File: config.mk
export PLATFORM = asap7
export DESIGN_NAME = tlb_write_pack
export DESIGN_NICKNAME = d
export VERILOG_FILES = /design/src/rtl/tlb_write_pack_pkg.sv /design/src/rtl/tlb_random_reg.sv /design/src/rtl/tlb_write_pack.sv
export SDC_FILE = /design/constraint.sdc
export NUM_CORES = 1
export LEC_CHECK = 0
export ABC_AREA = 1
export CORE_ASPECT_RATIO = 1.25
export CORE_MARGIN = 0.5
export CORE_UTILIZATION = 29
export CORNER = BC
export CTS_CLUSTER_DIAMETER = 5
export DETAILED_ROUTE_END_ITERATION = 8
export DONT_BUFFER_PORTS = 1
export PLACE_DENSITY = 0.51
export SYNTH_ARGS = -nofsm -noshare
export SYNTH_HDL_FRONTEND = slang
export SYNTH_SLANG_ARGS = --single-unit
File: constraint.sdc
# times in ps, capacitances in fF
create_clock -name clk -period 210 [get_ports clk]
set_clock_uncertainty 15 [all_clocks]
set_input_delay 21 -clock clk [delete_from_list [all_inputs] [get_ports clk]]
set_output_delay 21 -clock clk [all_outputs]
set_load 5 [all_outputs]
File: src/rtl/tlb_write_pack_pkg.sv
// Shared definitions for the TLB write path: packed-entry field positions,
// CP0 register field positions and the write-sequencer state encoding.
package tlb_write_pack_pkg;

    localparam int ENTRY_W = 90;

    // Packed TLB entry fields
    localparam int TLB_VPN2_HI = 89;
    localparam int TLB_VPN2_LO = 71;
    localparam int TLB_ASID_HI = 70;
    localparam int TLB_ASID_LO = 63;
    localparam int TLB_MASK_HI = 62;
    localparam int TLB_MASK_LO = 51;
    localparam int TLB_G_BIT   = 50;
    localparam int TLB_PFN0_HI = 49;
    localparam int TLB_PFN0_LO = 30;
    localparam int TLB_C0_HI   = 29;
    localparam int TLB_C0_LO   = 27;
    localparam int TLB_D0_BIT  = 26;
    localparam int TLB_V0_BIT  = 25;
    localparam int TLB_PFN1_HI = 24;
    localparam int TLB_PFN1_LO = 5;
    localparam int TLB_C1_HI   = 4;
    localparam int TLB_C1_LO   = 2;
    localparam int TLB_D1_BIT  = 1;
    localparam int TLB_V1_BIT  = 0;

    // CP0 register fields
    localparam int CP0_EHI_VPN2_HI = 31;
    localparam int CP0_EHI_VPN2_LO = 13;
    localparam int CP0_EHI_ASID_HI = 7;
    localparam int CP0_EHI_ASID_LO = 0;
    localparam int CP0_PM_MASK_HI  = 24;
    localparam int CP0_PM_MASK_LO  = 13;
    localparam int CP0_LO_PFN_HI   = 25;
    localparam int CP0_LO_PFN_LO   = 6;
    localparam int CP0_LO_C_HI     = 5;
    localparam int CP0_LO_C_LO     = 3;
    localparam int CP0_LO_D_BIT    = 2;
    localparam int CP0_LO_V_BIT    = 1;
    localparam int CP0_LO_G_BIT    = 0;

    typedef logic [ENTRY_W-1:0] tlb_entry_t;

    typedef enum logic [1:0] {
        ST_IDLE  = 2'd0,
        ST_WRITE = 2'd1,
        ST_DONE  = 2'd2
    } wstate_e;

endpackage

File: src/rtl/tlb_random_reg.sv
// CP0 Random register: free-running down-counter that wraps above Wired,
// reloads on a Wired write and holds while a TLB write is in flight.
module tlb_random_reg
    import tlb_write_pack_pkg::*;
#(
    parameter int TLB_NUM = 16,
    parameter int IDX_W   = 4
) (
    input  logic             clk,
    input  logic             rst,
    input  logic             freeze_i,
    input  logic             wired_we_i,
    input  logic [31:0]      wired_i,
    output logic [IDX_W-1:0] random_o
);

    localparam logic [IDX_W-1:0] RANDOM_TOP = IDX_W'(TLB_NUM - 1);

    logic [IDX_W-1:0] random_q;
    logic [IDX_W-1:0] random_d;
    logic             wrap;

    // An out-of-range Wired pins Random at the top entry.
    assign wrap = (wired_i >= 32'(TLB_NUM)) || (random_q <= wired_i[IDX_W-1:0]);

    always_comb begin
        random_d = random_q;
        if (wired_we_i) begin
            random_d = RANDOM_TOP;
        end else if (!freeze_i) begin
            random_d = wrap ? RANDOM_TOP : random_q - IDX_W'(1);
        end
    end

    always_ff @(posedge clk) begin
        if (rst) begin
            random_q <= RANDOM_TOP;
        end else begin
            random_q <= random_d;
        end
    end

    assign random_o = random_q;

endmodule

File: src/rtl/tlb_write_pack.sv
// TLBWI/TLBWR write sequencer: packs CP0 state into a TLB entry, then issues
// one registered array write while stalling the pipeline.
module tlb_write_pack
    import tlb_write_pack_pkg::*;
#(
    parameter int TLB_NUM = 16,
    parameter int IDX_W   = 4
) (
    input  logic               clk,
    input  logic               rst,
    input  logic               tlbwi_req,
    input  logic               tlbwr_req,
    input  logic [31:0]        cp0_entryhi,
    input  logic [31:0]        cp0_entrylo0,
    input  logic [31:0]        cp0_entrylo1,
    input  logic [31:0]        cp0_pagemask,
    input  logic [31:0]        cp0_index,
    input  logic [31:0]        cp0_wired,
    input  logic               wired_we,
    output logic               tlb_we,
    output logic [IDX_W-1:0]   tlb_widx,
    output logic [ENTRY_W-1:0] tlb_wdata,
    output logic [IDX_W-1:0]   random_out,
    output logic               stall,
    output logic               write_done
);

    wstate_e          state_q, state_d;
    logic [IDX_W-1:0] idx_q, idx_d;
    tlb_entry_t       data_q, data_d;
    tlb_entry_t       entry_packed;
    logic             req;
    logic             freeze;
    logic [IDX_W-1:0] random_q;
    logic             unused_cp0;

    assign req = tlbwi_req | tlbwr_req;

    always_comb begin
        entry_packed = '0;
        entry_packed[TLB_VPN2_HI:TLB_VPN2_LO] = cp0_entryhi[CP0_EHI_VPN2_HI:CP0_EHI_VPN2_LO];
        entry_packed[TLB_ASID_HI:TLB_ASID_LO] = cp0_entryhi[CP0_EHI_ASID_HI:CP0_EHI_ASID_LO];
        entry_packed[TLB_MASK_HI:TLB_MASK_LO] = cp0_pagemask[CP0_PM_MASK_HI:CP0_PM_MASK_LO];
        // The entry is global only if both halves agree it is.
        entry_packed[TLB_G_BIT] = cp0_entrylo0[CP0_LO_G_BIT] & cp0_entrylo1[CP0_LO_G_BIT];
        entry_packed[TLB_PFN0_HI:TLB_PFN0_LO] = cp0_entrylo0[CP0_LO_PFN_HI:CP0_LO_PFN_LO];
        entry_packed[TLB_C0_HI:TLB_C0_LO]     = cp0_entrylo0[CP0_LO_C_HI:CP0_LO_C_LO];
        entry_packed[TLB_D0_BIT]              = cp0_entrylo0[CP0_LO_D_BIT];
        entry_packed[TLB_V0_BIT]              = cp0_entrylo0[CP0_LO_V_BIT];
        entry_packed[TLB_PFN1_HI:TLB_PFN1_LO] = cp0_entrylo1[CP0_LO_PFN_HI:CP0_LO_PFN_LO];
        entry_packed[TLB_C1_HI:TLB_C1_LO]     = cp0_entrylo1[CP0_LO_C_HI:CP0_LO_C_LO];
        entry_packed[TLB_D1_BIT]              = cp0_entrylo1[CP0_LO_D_BIT];
        entry_packed[TLB_V1_BIT]              = cp0_entrylo1[CP0_LO_V_BIT];
    end

    assign unused_cp0 = ^{cp0_entryhi[12:8], cp0_entrylo0[31:26], cp0_entrylo1[31:26],
                          cp0_pagemask[31:25], cp0_pagemask[12:0], cp0_index[31:IDX_W]};

    always_comb begin
        state_d = state_q;
        idx_d   = idx_q;
        data_d  = data_q;
        case (state_q)
            ST_IDLE: begin
                if (req) begin
                    state_d = ST_WRITE;
                    idx_d   = tlbwi_req ? cp0_index[IDX_W-1:0] : random_q;
                    data_d  = entry_packed;
                end
            end
            ST_WRITE: state_d = ST_DONE;
            // Requests still visible here belong to the retiring instruction.
            ST_DONE:  state_d = ST_IDLE;
            default:  state_d = ST_IDLE;
        endcase
    end

    always_ff @(posedge clk) begin
        if (rst) begin
            state_q <= ST_IDLE;
            idx_q   <= '0;
            data_q  <= '0;
        end else begin
            state_q <= state_d;
            idx_q   <= idx_d;
            data_q  <= data_d;
        end
    end

    // Random must hold from the accepting cycle so TLBWR sees a stable index.
    assign freeze = (state_q != ST_IDLE) || req;

    tlb_random_reg #(
        .TLB_NUM (TLB_NUM),
        .IDX_W   (IDX_W)
    ) u_random (
        .clk        (clk),
        .rst        (rst),
        .freeze_i   (freeze),
        .wired_we_i (wired_we),
        .wired_i    (cp0_wired),
        .random_o   (random_q)
    );

    assign tlb_we     = (state_q == ST_WRITE);
    assign tlb_widx   = idx_q;
    assign tlb_wdata  = data_q;
    assign random_out = random_q;
    assign stall      = ((state_q == ST_IDLE) && req) || (state_q == ST_WRITE);
    assign write_done = (state_q == ST_DONE);

endmodule

=== Word-level counts from Yosys, hierarchy flattened ===
Index checks and enable logic that the tools add are counted.

* Register bits after elaboration: 100

* $add $sub $neg: 1
* Magnitude comparators: 2
* Equality and inequality tests: 3
* Mux-type cells: 4
* Bitwise gates (word level): 2
* Reduce and logical (&&, ||, !) cells: 8

{| class="wikitable"
|+ Operator list
! kind !! count
|-
| $ge 32x5->1 const B || 1
|-
| $mux 4 || 2
|-
| $le 4x4->1 || 1
|-
| $pmux 2 s2 || 1
|-
| $sub 4x1->4 const B || 1
|-
| $logic_or 1x1->1 || 3
|-
| $eq 2x1->1 const B || 1
|-
| $eq 2x2->1 const B || 1
|-
| $logic_not 2->1 || 1
|-
| $mux 2 || 1
|-
| $ne 2x2->1 const B || 1
|-
| $reduce_and 2->1 || 1
|-
| $reduce_bool 2->1 || 1
|-
| $reduce_or 2->1 || 1
|-
| $and 1x1->1 || 1
|-
| $logic_and 1x1->1 || 1
|-
| $or 1x1->1 || 1
|}

=== Depth between registers and ports, before layout ===
Gate-level depths: netlist of the first run.

* Word-level depth: 3
* Mapped depth: 7
* Depth with buffers taken out: 7

=== Modules after synthesis ===
Synthesis of the first run repeated with hierarchy kept, for this count alone.

* Cell total of the unflattened synthesis: 603
* Area total of the unflattened synthesis: 74.606 um^2

{| class="wikitable"
|+ Modules (own cells, without submodules)
! module !! times used !! cells an instance !! area each (um^2) !! sequential area each (um^2)
|-
| tlb_write_pack || 1 || 543 || 67.884 || 27.994
|-
| tlb_random_reg || 1 || 60 || 6.721 || 1.166
|}

=== Worst setup path after synthesis of the first run ===
OpenSTA, ideal clock, no wires.

* Kind: register to register
* Start point: register state_q[1]
* End point: register u_random.random_q[0], in the netlist u_random.random_o[0]
* Arrival time: 153.4 ps
* Required time: 184.0 ps
* Path slack: 30.6 ps
* Cell stages (with the launch flop): 8
* Clock period less this slack: 179.4 ps
* Cells stage by stage: DFFHQNx1 -> NAND2x1 -> INVx1 -> NAND2x1 -> INVx1 -> NAND2x1 -> AND3x1 -> NAND2x1

* Longest elaborated chain between the ends: 2

{| class="wikitable"
|+ RTL lines
! element !! line !! source
|-
| start, declared || tlb_write_pack.sv:28 || <nowiki>wstate_e state_q, state_d;</nowiki>
|-
| start signal, assigned || tlb_write_pack.sv:84 || <nowiki>state_q <= state_d;</nowiki>
|-
| $reduce_bool 2->1 || tlb_write_pack.sv:91 || <nowiki>assign freeze = (state_q != ST_IDLE) || req;</nowiki>
|-
| $logic_or 1x1->1 || tlb_write_pack.sv:91 ||
|-
| end signal, assigned || tlb_random_reg.sv:39 || <nowiki>random_q <= random_d;</nowiki>
|-
| end, declared || tlb_random_reg.sv:19 || <nowiki>logic [IDX_W-1:0] random_q;</nowiki>
|}

No other way between the ends.
A chain may end at the register's enable or synchronous reset.

=== Final worst setup path of the first run ===
* Start point: register state_q[1]
* End point: register data_q[72], in the netlist tlb_wdata[72]

* Longest elaborated chain between the ends: 2

{| class="wikitable"
|+ RTL lines
! element !! line !! source
|-
| $logic_not 2->1 || tlb_write_pack.sv:63 || <nowiki>case (state_q)</nowiki>
|-
| $reduce_and 2->1 (no line) || -- ||
|-
| end signal, assigned || tlb_write_pack.sv:86 || <nowiki>data_q <= data_d;</nowiki>
|-
| end, declared || tlb_write_pack.sv:30 || <nowiki>tlb_entry_t data_q, data_d;</nowiki>
|}

No other way between the ends.

==> results of run 1 <==
cell type report:
| type | count | share of cell area (%) |
|---|---|---|
| flip-flops and latches | 100 | 33.5 |
| multi-input cells | 259 | 29.8 |
| clock inverters | 5 | 0.953 |
| clock buffers | 11 | 1.45 |
| well taps | 120 | 4.01 |
| inverters | 103 | 5.20 |
| repair buffers | 288 | 25.1 |
what timing repair did:
item	CTS	global route
endpoints found under the hold margin	99	97
hold buffers	123	148
setup buffers	4	3
resized for setup	3	6
pin swaps	2	15
setup endpoints to repair	1	61
cloned	1	0
per-layer routing:
metal  track usage (%)  part of all wire [%]  vias to the layer above
M2                14.3                    34                     2684
M3                13.7                    49                      367
M7                   0                     0                        -
M6                   0                     0                        0
M1                   -                     -                     2091
M5                3.06                   7.2                        0
M4                2.47                   9.8                      144
cell families (layout without fill, tap and decap cells):
family	Yosys count	after routing	share of synthesized area [%]
AOI/OAI and AO/OA	198	198	32.5
and+or+nand+nor	61	61	8.98
DFF	100	100	46.7
buffers and inverters	135	407	11.9
sequential cells by signal, indices dropped and copies added, names as in the netlist:
signal and count:
state_q 2, tlb_wdata 90, u_random.random_o 4, tlb_widx 4
cell usage after synthesis:
master / n
OA21x2: 182
INVx1: 102
DFFHQNx1: 100
NOR2x1: 28
NAND2x1: 22
BUFx2: 18
BUFx3: 8
BUFx6f: 6
AO21x1: 5
AOI21x1: 5
OAI21x1: 5
AND2x2: 3
AND3x1: 3
NOR2x2: 2
AND4x1: 1
AO32x1: 1
INVx2: 1
NAND3x1: 1
NOR3x1: 1
placed cells by master (no fill, tap or decap), types with 4 or more instances in the layout:
| master | instances |
|---|---|
| OA21x2 | 182 |
| INVx1 | 101 |
| DFFHQNx1 | 99 |
| BUFx4 | 10 |
| BUFx2 | 271 |
| NOR2x1 | 28 |
| OAI21x1 | 5 |
| AOI21x1 | 5 |
| BUFx3 | 10 |
| AO21x1 | 4 |
| NAND2x1 | 21 |
path summary, 6_finish.rpt:
kind	start	to	cells past startpoint	slack (ps)
max	state_q[1]	tlb_wdata[72]	8	-18
min	cp0_entrylo1[15]	tlb_wdata[14]	2	-32
max reg2reg	state_q[1]	tlb_wdata[72]	8	-18
min reg2reg	tlb_widx[2]	tlb_widx[2]	2	32
per-stage QoR:
step / total power [mW] / std cells / util [%]
floorplan: 1.31 / 494 / -
global placement: 1.32 / 591 / 30.3
detailed placement: 1.33 / 591 / 30.3
CTS: 1.83 / 735 / 35.8
global route: 1.95 / 886 / 41.2
finish: 1.90 / 886 / 41.2
power breakdown:
group          internal [mW]  total (mW)  switching, mW
Clock                  0.172       0.451          0.279
Sequential             0.816       0.839         0.0231
Combinational          0.276       0.607          0.331
==> run_results.csv, run 1 <==
group,metric,value,unit
setup_path,crit_type,"reg -> reg",
sta,rsz0062_at_grt,"true",
yosys,syn-num-nets,691,
layout,syn2layout_area_growth,39.6,%
placed_design,dp_hpwl,970,um
layout,drive_above_1_share,64.8,%
yosys,synth_cell_type_count,19,
setup_path,slowest_stage,"DFFHQNx1",
run,max_cap_viol_count,0,
clocking,clkTransAtPathRegs,23,ps
clocking,insertion_delay,50,ps
setup_path,worstPathRequired,238,ps
yosys,synth_area_per_cell,0.126,um2
sta,hold_ws,-31.8,ps
die,die_area,246,um2
global_routing,grt_pass1_vias,4427,
routing,wl,1580,um
die,io_pins,298,
placed_design,place_area,64.2,um2
layout,diodes,0,
routing,drt_iter0_drc,33,
routing,wl_m3,768,um
yosys,syn_inst,494,
placed_design,pre_cts_slack,30.6,ps
layout,multi_input_area,26.0,um2
sta,final_hold_viol_count,74,
die,start_util,29.5,%
global_routing,grt_max_degree,59,
setup_path,start_kind,"flop",
routing,firstDrtPassIters,3,
yosys,yosys_warnings,1,
clocking,cts_tree,"done",
pwr,leakagePower,50.5,nW
setup_path,path_cells,"NAND2x1 > NOR2x2 > BUFx3 > BUFx3 > BUFx12f > OA21x2 > OA21x2 > BUFx2",
placed_design,portBuffers,0,
setup_path,crit_buf_inv,4,
pwr,power.density,21800,nW/um2
die,die_height,17.4,um
pwr,ir_worst_vdd,5020,uV
routing,ant_nets,0,
yosys,syn-cell-area,62.5,um2
routing,vias,5286,
clocking,cts-htree-levels,3,
clocking,cts.sinks,100,
clocking,cts-root-buf,"BUFx4",
die,die_x,14.1,um
routing,m2_length,539,um
layout,layout.nets,958,
yosys,synth_area_leaders,"DFFHQNx1 (47%), OA21x2 (30%), INVx1 (7.1%)",
hold_path,hold_class,"in -> reg",
setup_path,critPathTopFamily,"buffers and inverters",
global_routing,grt_pass1_wl,2120,um
routing,vias_per_cell,5.97,
yosys,synth-seq-cells,100,
sta,fmax,4390,MHz
yosys,synth_top_cell_by_area,"DFFHQNx1",
layout,nFillCells,963,
outcome,violations,"negative hold slack, negative setup slack",
layout,seq_area,29.2,um2
global_routing,overflow,0,
sta,finalCriticalPeriod,228,ps
sta,max_slew_margin,65.9,%
setup_path,arrival,256,ps
sta,worst_pin_slew,109,ps
routing,routed-wl-m4,154,um
setup_path,max_stage_delay,43,ps
yosys,ys_seq_area_share,46.7,%
placed_design,globalplace.congestion,0.554,
sta,fin_setup_tns,-194,ps
die,core,212,um2
yosys,netlist.area_leader.share,46.7,%
sta,fin_crit_sh,109,%
sta,slew_violations,0,
setup_path,end_kind,"flop",
routing,wl_per_cell,1.78,um
setup_path,cp_max_fo,58,
global_routing,grtUsageTotal,6.84,%
layout,design_area,87.2,um2
outcome,status,"finished with violations",
routing,drc,0,
sta,finalWorstSetupSlack,-17.9,ps
sta,setup_viol,33,
clocking,clock_tree.buffer_depth,2,
die,rows,60,
clocking,numCtsBuffers,9,
Note: power is estimated with default switching activity, not from simulation.
==> run 2, diff against run 1 <==
--- a/config.mk
+++ b/config.mk
@@ -14,6 +14,7 @@
 export DETAILED_ROUTE_END_ITERATION = 8
 export DONT_BUFFER_PORTS = 1
 export PLACE_DENSITY = 0.51
+export SETUP_SLACK_MARGIN = 30.0
 export SYNTH_ARGS = -nofsm -noshare
 export SYNTH_HDL_FRONTEND = slang
 export SYNTH_SLANG_ARGS = --single-unit
==> run 2 against run 1 <==
  * The flow still finishes with violations (negative hold slack, negative setup slack)
  * Fmax up 7.8%
  * Worst setup slack better by 17 ps
  * Non-clock buffer count up 34
  * Via count up 5.7%
  * Clock power about the same
  * Core utilization up 3.4 points
  * Combinational power up 19%
  * Worst hold slack better by 0.19 ps
  * Design area up 8.2%
  * Largest cell class unchanged
  * Highest routed layer unchanged
==> run_results.csv, run 2 (synthesis gave the netlist of run 1 again) <==
group,metric,value,unit
outcome,status,"finished with violations",
outcome,violations,"negative hold slack, negative setup slack",
routing,ant_nets,0,
sta,max_slew_margin,75.5,%
sta,rsz0062_at_grt,"true",
hold_path,hold_class,"in -> reg",
die,die_x,14.1,um
placed_design,dp_hpwl,970,um
routing,drc,0,
sta,worst_pin_slew,78.4,ps
sta,finalCriticalPeriod,211,ps
die,core,212,um2
routing,wl,1820,um
routing,firstDrtPassIters,3,
routing,vias,5587,
global_routing,overflow,0,
clocking,cts_tree,"done",
clocking,cts-htree-levels,3,
clocking,numCtsBuffers,9,
pwr,leakagePower,57.4,nW
pwr,ir_worst_vdd,5290,uV
global_routing,grt_pass1_vias,4426,
die,die_area,246,um2
sta,finalWorstSetupSlack,-1.36,ps
layout,largest_reg_flops,90,
setup_path,start_kind,"flop",
clocking,cts.sinks,100,
die,start_util,29.5,%
die,io_pins,298,
setup_path,end_kind,"output pin",
setup_path,arrival,175,ps
layout,diodes,0,
sta,final_hold_viol_count,98,
placed_design,globalplace.congestion,0.554,
layout,design_area,94.4,um2
clocking,clkTransAtPathRegs,25,ps
routing,drt_iter0_drc,42,
sta,slew_violations,0,
layout,layout_commonest_cell,"BUFx2",
die,die_height,17.4,um
die,rows,60,
global_routing,grt_max_degree,59,
layout,layout.nets,993,
placed_design,placedCellCount,591,
routing,vias_per_cell,6.07,
placed_design,portBuffers,0,
pwr,power.density,21400,nW/um2
sta,setup_viol,1,
setup_path,worstPathRequired,174,ps
sta,fin_crit_sh,101,%
layout,drive_above_1_share,66.8,%
sta,hold_ws,-31.6,ps
global_routing,grt_pass1_wl,2130,um
layout,syn2layout_area_growth,51.0,%
layout,layout.cells.non_filler,921,
global_routing,grtUsageTotal,6.88,%
routing,wl_per_cell,1.97,um
clocking,cts-root-buf,"BUFx4",
layout,layout.cells.most_common_list,"BUFx2 (277), OA21x2 (182), INVx1 (99)",
placed_design,place_area,64.2,um2
clocking,insertion_delay,50,ps
run,max_cap_viol_count,0,
sta,fmax,4730,MHz
clocking,clock_tree.buffer_depth,2,
setup_path,crit_type,"reg -> out",
setup_path,cp_max_fo,2,
==> run 2: worst max-delay path, cell delays in order (launching register included) <==
cell and delay [ps]:
DFFHQNx1 42, NAND2x1 19, NOR2x2 13, BUFx6f 14, BUFx12f 11, AO21x2 24
==> run 2: layout make-up <==
type	instances	area [um2]
Clock buffer	11	1.27
Clock inverter	5	0.831
Sequential cell	100	29.2
Timing Repair Buffer	322	28.6
Fill cell	920	117
Tap cell	120	3.50
Multi-Input combinational cell	259	26.0
Inverter	103	4.78
Timing Repair inverter	1	0.146
==> run 2: per-layer routing <==
| metal | routed length (um) | vias up | GRT usage [%] | part of all wire (%) |
|---|---|---|---|---|
| M1 | - | 2161 | - | - |
| M2 | 610 | 2863 | 14.2 | 34 |
| M3 | 904 | 404 | 13.9 | 50 |
| M4 | 185 | 159 | 2.57 | 10 |
| M5 | 117 | 0 | 3.06 | 6.4 |
| M6 | 0 | 0 | 0 | 0 |
| M7 | 0 | - | 0 | 0 |
==> run 2: through the flow <==
stage                     total power [mW]  TNS, ps  hold slack (ps)  worst slack [ps]  utilization [%]
after floorplan                       1.31        0             10.8              30.6                -
after global placement                1.32        0             11.5              32.9             30.3
after detailed placement              1.33        0             11.5              30.6             30.3
after CTS                             1.83        0            -34.5              6.22             35.9
after global routing                  2.07    -10.5            -34.4             -10.5             44.6
final                                 2.02    -1.36            -31.6             -1.36             44.6
==> run 2: path summary, 6_finish.rpt <==
| check | start | endpoint | slack (ps) | depth (start not counted) |
|---|---|---|---|---|
| worst max-delay path | state_q[1] | stall | -1 | 5 |
| worst max register to register | state_q[0] | tlb_wdata[18] | 8 | 9 |
| worst min-delay path | cp0_entrylo1[18] | tlb_wdata[17] | -32 | 2 |
| worst min register to register | tlb_widx[2] | tlb_widx[2] | 32 | 2 |
==> run 2: what timing repair did <==
item | CTS | global route
hold buffers | 124 | 154
setup endpoints to repair | 2 | 99
pin swaps | 2 | 23
setup buffers | 5 | 12
resized for setup | 4 | 89
gates cloned | 1 | 18
hold endpoints to repair | 99 | 98
==> run 2: power breakdown <==
group	switching, mW	total, mW	internal [mW]
registers	0.0236	0.839	0.816
logic	0.365	0.725	0.361
clock network	0.279	0.452	0.172
total	0.668	2.02	1.35
==> run 3, diff against run 2 <==
--- a/config.mk
+++ b/config.mk
@@ -7,7 +7,7 @@
 export LEC_CHECK = 0
 export ABC_AREA = 1
 export CORE_ASPECT_RATIO = 1.25
-export CORE_MARGIN = 0.5
+export CORE_MARGIN = 2
 export CORE_UTILIZATION = 29
 export CORNER = BC
 export CTS_CLUSTER_DIAMETER = 5
==> run 3 against run 2 <==
  * The flow still finishes with violations (negative hold slack, negative setup slack)
  * Combinational power is 13% higher
  * Critical endpoint unchanged
  * Sequential share of layout area fell by 1.4 points
  * Core utilization is 2.1 points higher
  * Power up 2.5%
  * Critical path depth unchanged
  * Non-clock buffer count is 22 higher
  * Worst hold slack better by 1.2 ps
  * Design area grew 4.7%
  * Global-route usage fell by 0.69 points
  * First-iteration DRC count fell by 14%
  * Final cell count is 2.4% higher
==> run_results.csv, run 3 (synthesis gave the netlist of run 1 again) <==
group,metric,value,unit
sta,setup_viol,3,
clocking,cts-root-buf,"BUFx4",
global_routing,grt_pass1_wl,2680,um
sta,finalCriticalPeriod,223,ps
layout,largest_reg_flops,90,
setup_path,crit_type,"reg -> out",
sta,finalWorstSetupSlack,-12.7,ps
setup_path,reg2reg_slack,-0.5,ps
hold_path,timing.hold.worst.start,"cp0_entrylo0[15]",
die,die_area,350,um2
pwr,power.density,20900,nW/um2
die,die_x,17.1,um
routing,firstDrtPassIters,4,
setup_path,r2r-start,"state_q[0]",
routing,drt_iter0_drc,36,
run,max_cap_viol_count,0,
placed_design,globalplace.congestion,0.543,
clocking,clkTransAtPathRegs,23,ps
layout,layout_commonest_cell,"BUFx2",
global_routing,grt_pass1_vias,4552,
sta,fin_setup_tns,-13.4,ps
sta,fmax,4490,MHz
die,core,212,um2
sta,hold_ws,-30.4,ps
sta,worst_pin_slew,78.0,ps
setup_path,start_kind,"flop",
clocking,cts_tree,"done",
sta,slew_violations,0,
die,start_util,29.5,%
global_routing,grt_max_degree,58,
layout,layout.nets,1015,
setup_path,r2r_end,"tlb_wdata[55]",
setup_path,max_stage_delay,43,ps
setup_path,crit_buf_inv,2,
die,die_height,20.4,um
layout,drive_above_1_share,67.6,%
global_routing,overflow,0,
placed_design,portBuffers,0,
layout,layout.cells.most_common_list,"BUFx2 (283), OA21x2 (182), INVx1 (99), DFFHQNx1 (99), NOR2x1 (27)",
sta,max_slew_margin,75.6,%
layout,syn2layout_area_growth,58.2,%
setup_path,end_kind,"output pin",
hold_path,min_to,"tlb_wdata[39]",
setup_path,slowest_stage,"DFFHQNx1",
sta,final_hold_viol_count,97,
global_routing,grtUsageTotal,6.19,%
pwr,ir_worst_vdd,4600,uV
die,io_pins,298,
pwr,power,2.07,mW
setup_path,critPathTopFamily,"flip-flops",
routing,drc,0,
routing,ant_nets,0,
routing,vias_per_cell,6.17,
pwr,leakagePower,61.4,nW
clocking,cts-htree-levels,3,
setup_path,r2r_cells,10,
clocking,clock_tree.buffer_depth,2,
setup_path,worstPathRequired,174,ps
hold_path,hold_class,"in -> reg",
die,rows,60,
hold_path,hold_path_depth,2,
routing,wl_per_cell,2.42,um
outcome,violations,"negative hold slack, negative setup slack",
layout,diodes,0,
clocking,cts.sinks,100,
setup_path,arrival,187,ps
clocking,insertion_delay,50,ps
placed_design,dp_hpwl,1330,um
clocking,numCtsBuffers,9,
routing,vias,5818,
setup_path,cp_max_fo,2,
outcome,status,"finished with violations",
routing,wl,2290,um
sta,fin_crit_sh,106,%
setup_path,path_cells,"NAND2x1 > NOR2x2 > BUFx6f > BUFx24 > AO21x2",
sta,rsz0062_at_grt,"true",
run 3: cell count changes in the layout (fill, tap and decap cells not counted), sizes merged:
cell,change
CKINVDC,+1
INV,-1
BUF,+22
run 3: repair_timing:
item	4_1_cts	5_1_grt
resized for setup	4	91
endpoints found under the setup margin	2	98
setup buffers	5	23
hold buffers	125	158
hold endpoints to repair	99	98
cloned	2	23
pin swaps	2	28
run 3: cell type report:
cell class / count / area, um2
Multi-Input combinational cell: 259 / 26.0
Fill cell: 875 / 113
Tap cell: 120 / 3.50
Sequential cell: 100 / 29.2
Clock buffer: 11 / 1.11
Clock inverter: 5 / 0.933
Timing Repair Buffer: 344 / 33.2
Inverter: 103 / 4.69
Timing Repair inverter: 1 / 0.146
run 3: worst max-delay path by stage:
stage | depth (start not counted) | slack, ps | startpoint | endpoint
global placement | 4 | 29 | state_q[1] | stall
global route | 5 | -19 | state_q[1] | stall
finish | 5 | -13 | state_q[1] | stall
detailed placement | 4 | 30 | state_q[1] | stall
floorplan | 7 | 31 | state_q[1] | u_random.random_o[0]
CTS | 4 | -3 | state_q[0] | stall
run 3: stage by stage:
stage / cell area [um2] / setup WS [ps] / hold slack, ps / utilization [%] / cells
3_3_place_gp: 64.8 / 28.7 / 11.4 / 30.6 / 591
4_1_cts: 77.1 / -3.02 / -34.2 / 36.4 / 739
6_report: 98.8 / -12.7 / -30.4 / 46.7 / 943
5_1_grt: 98.8 / -18.5 / -33.6 / 46.7 / 943
3_5_place_dp: 64.8 / 30.3 / 11.6 / 30.6 / 591
2_1_floorplan: 62.5 / 30.6 / 10.8 / - / 494
run 3: report_power, final:
part	total, mW	leakage [nW]	internal (mW)	switching [mW]
logic	0.816	44.3	0.429	0.387
registers	0.839	15.9	0.816	0.0234
clock network	0.412	1.23	0.141	0.271
total	2.07	61.4	1.39	0.681
run 3: routing by layer:
layer	share of wire, %	GRT usage (%)	routed length [um]
M7	0	0	0
M6	0	0	0
M5	8.3	3.35	189
M4	12	3.92	279
M3	48	12.5	1110
M2	31	10.7	707
run 3: worst register-to-register path, delay by kind of cell (launching register included):
| family | cells | stage delay, ps |
|---|---|---|
| flip-flops | 1 | 44 |
| AND/OR/NAND/NOR | 2 | 29 |
| AO/OA/AOI/OAI | 2 | 37 |
| buffers and inverters | 6 | 82 |
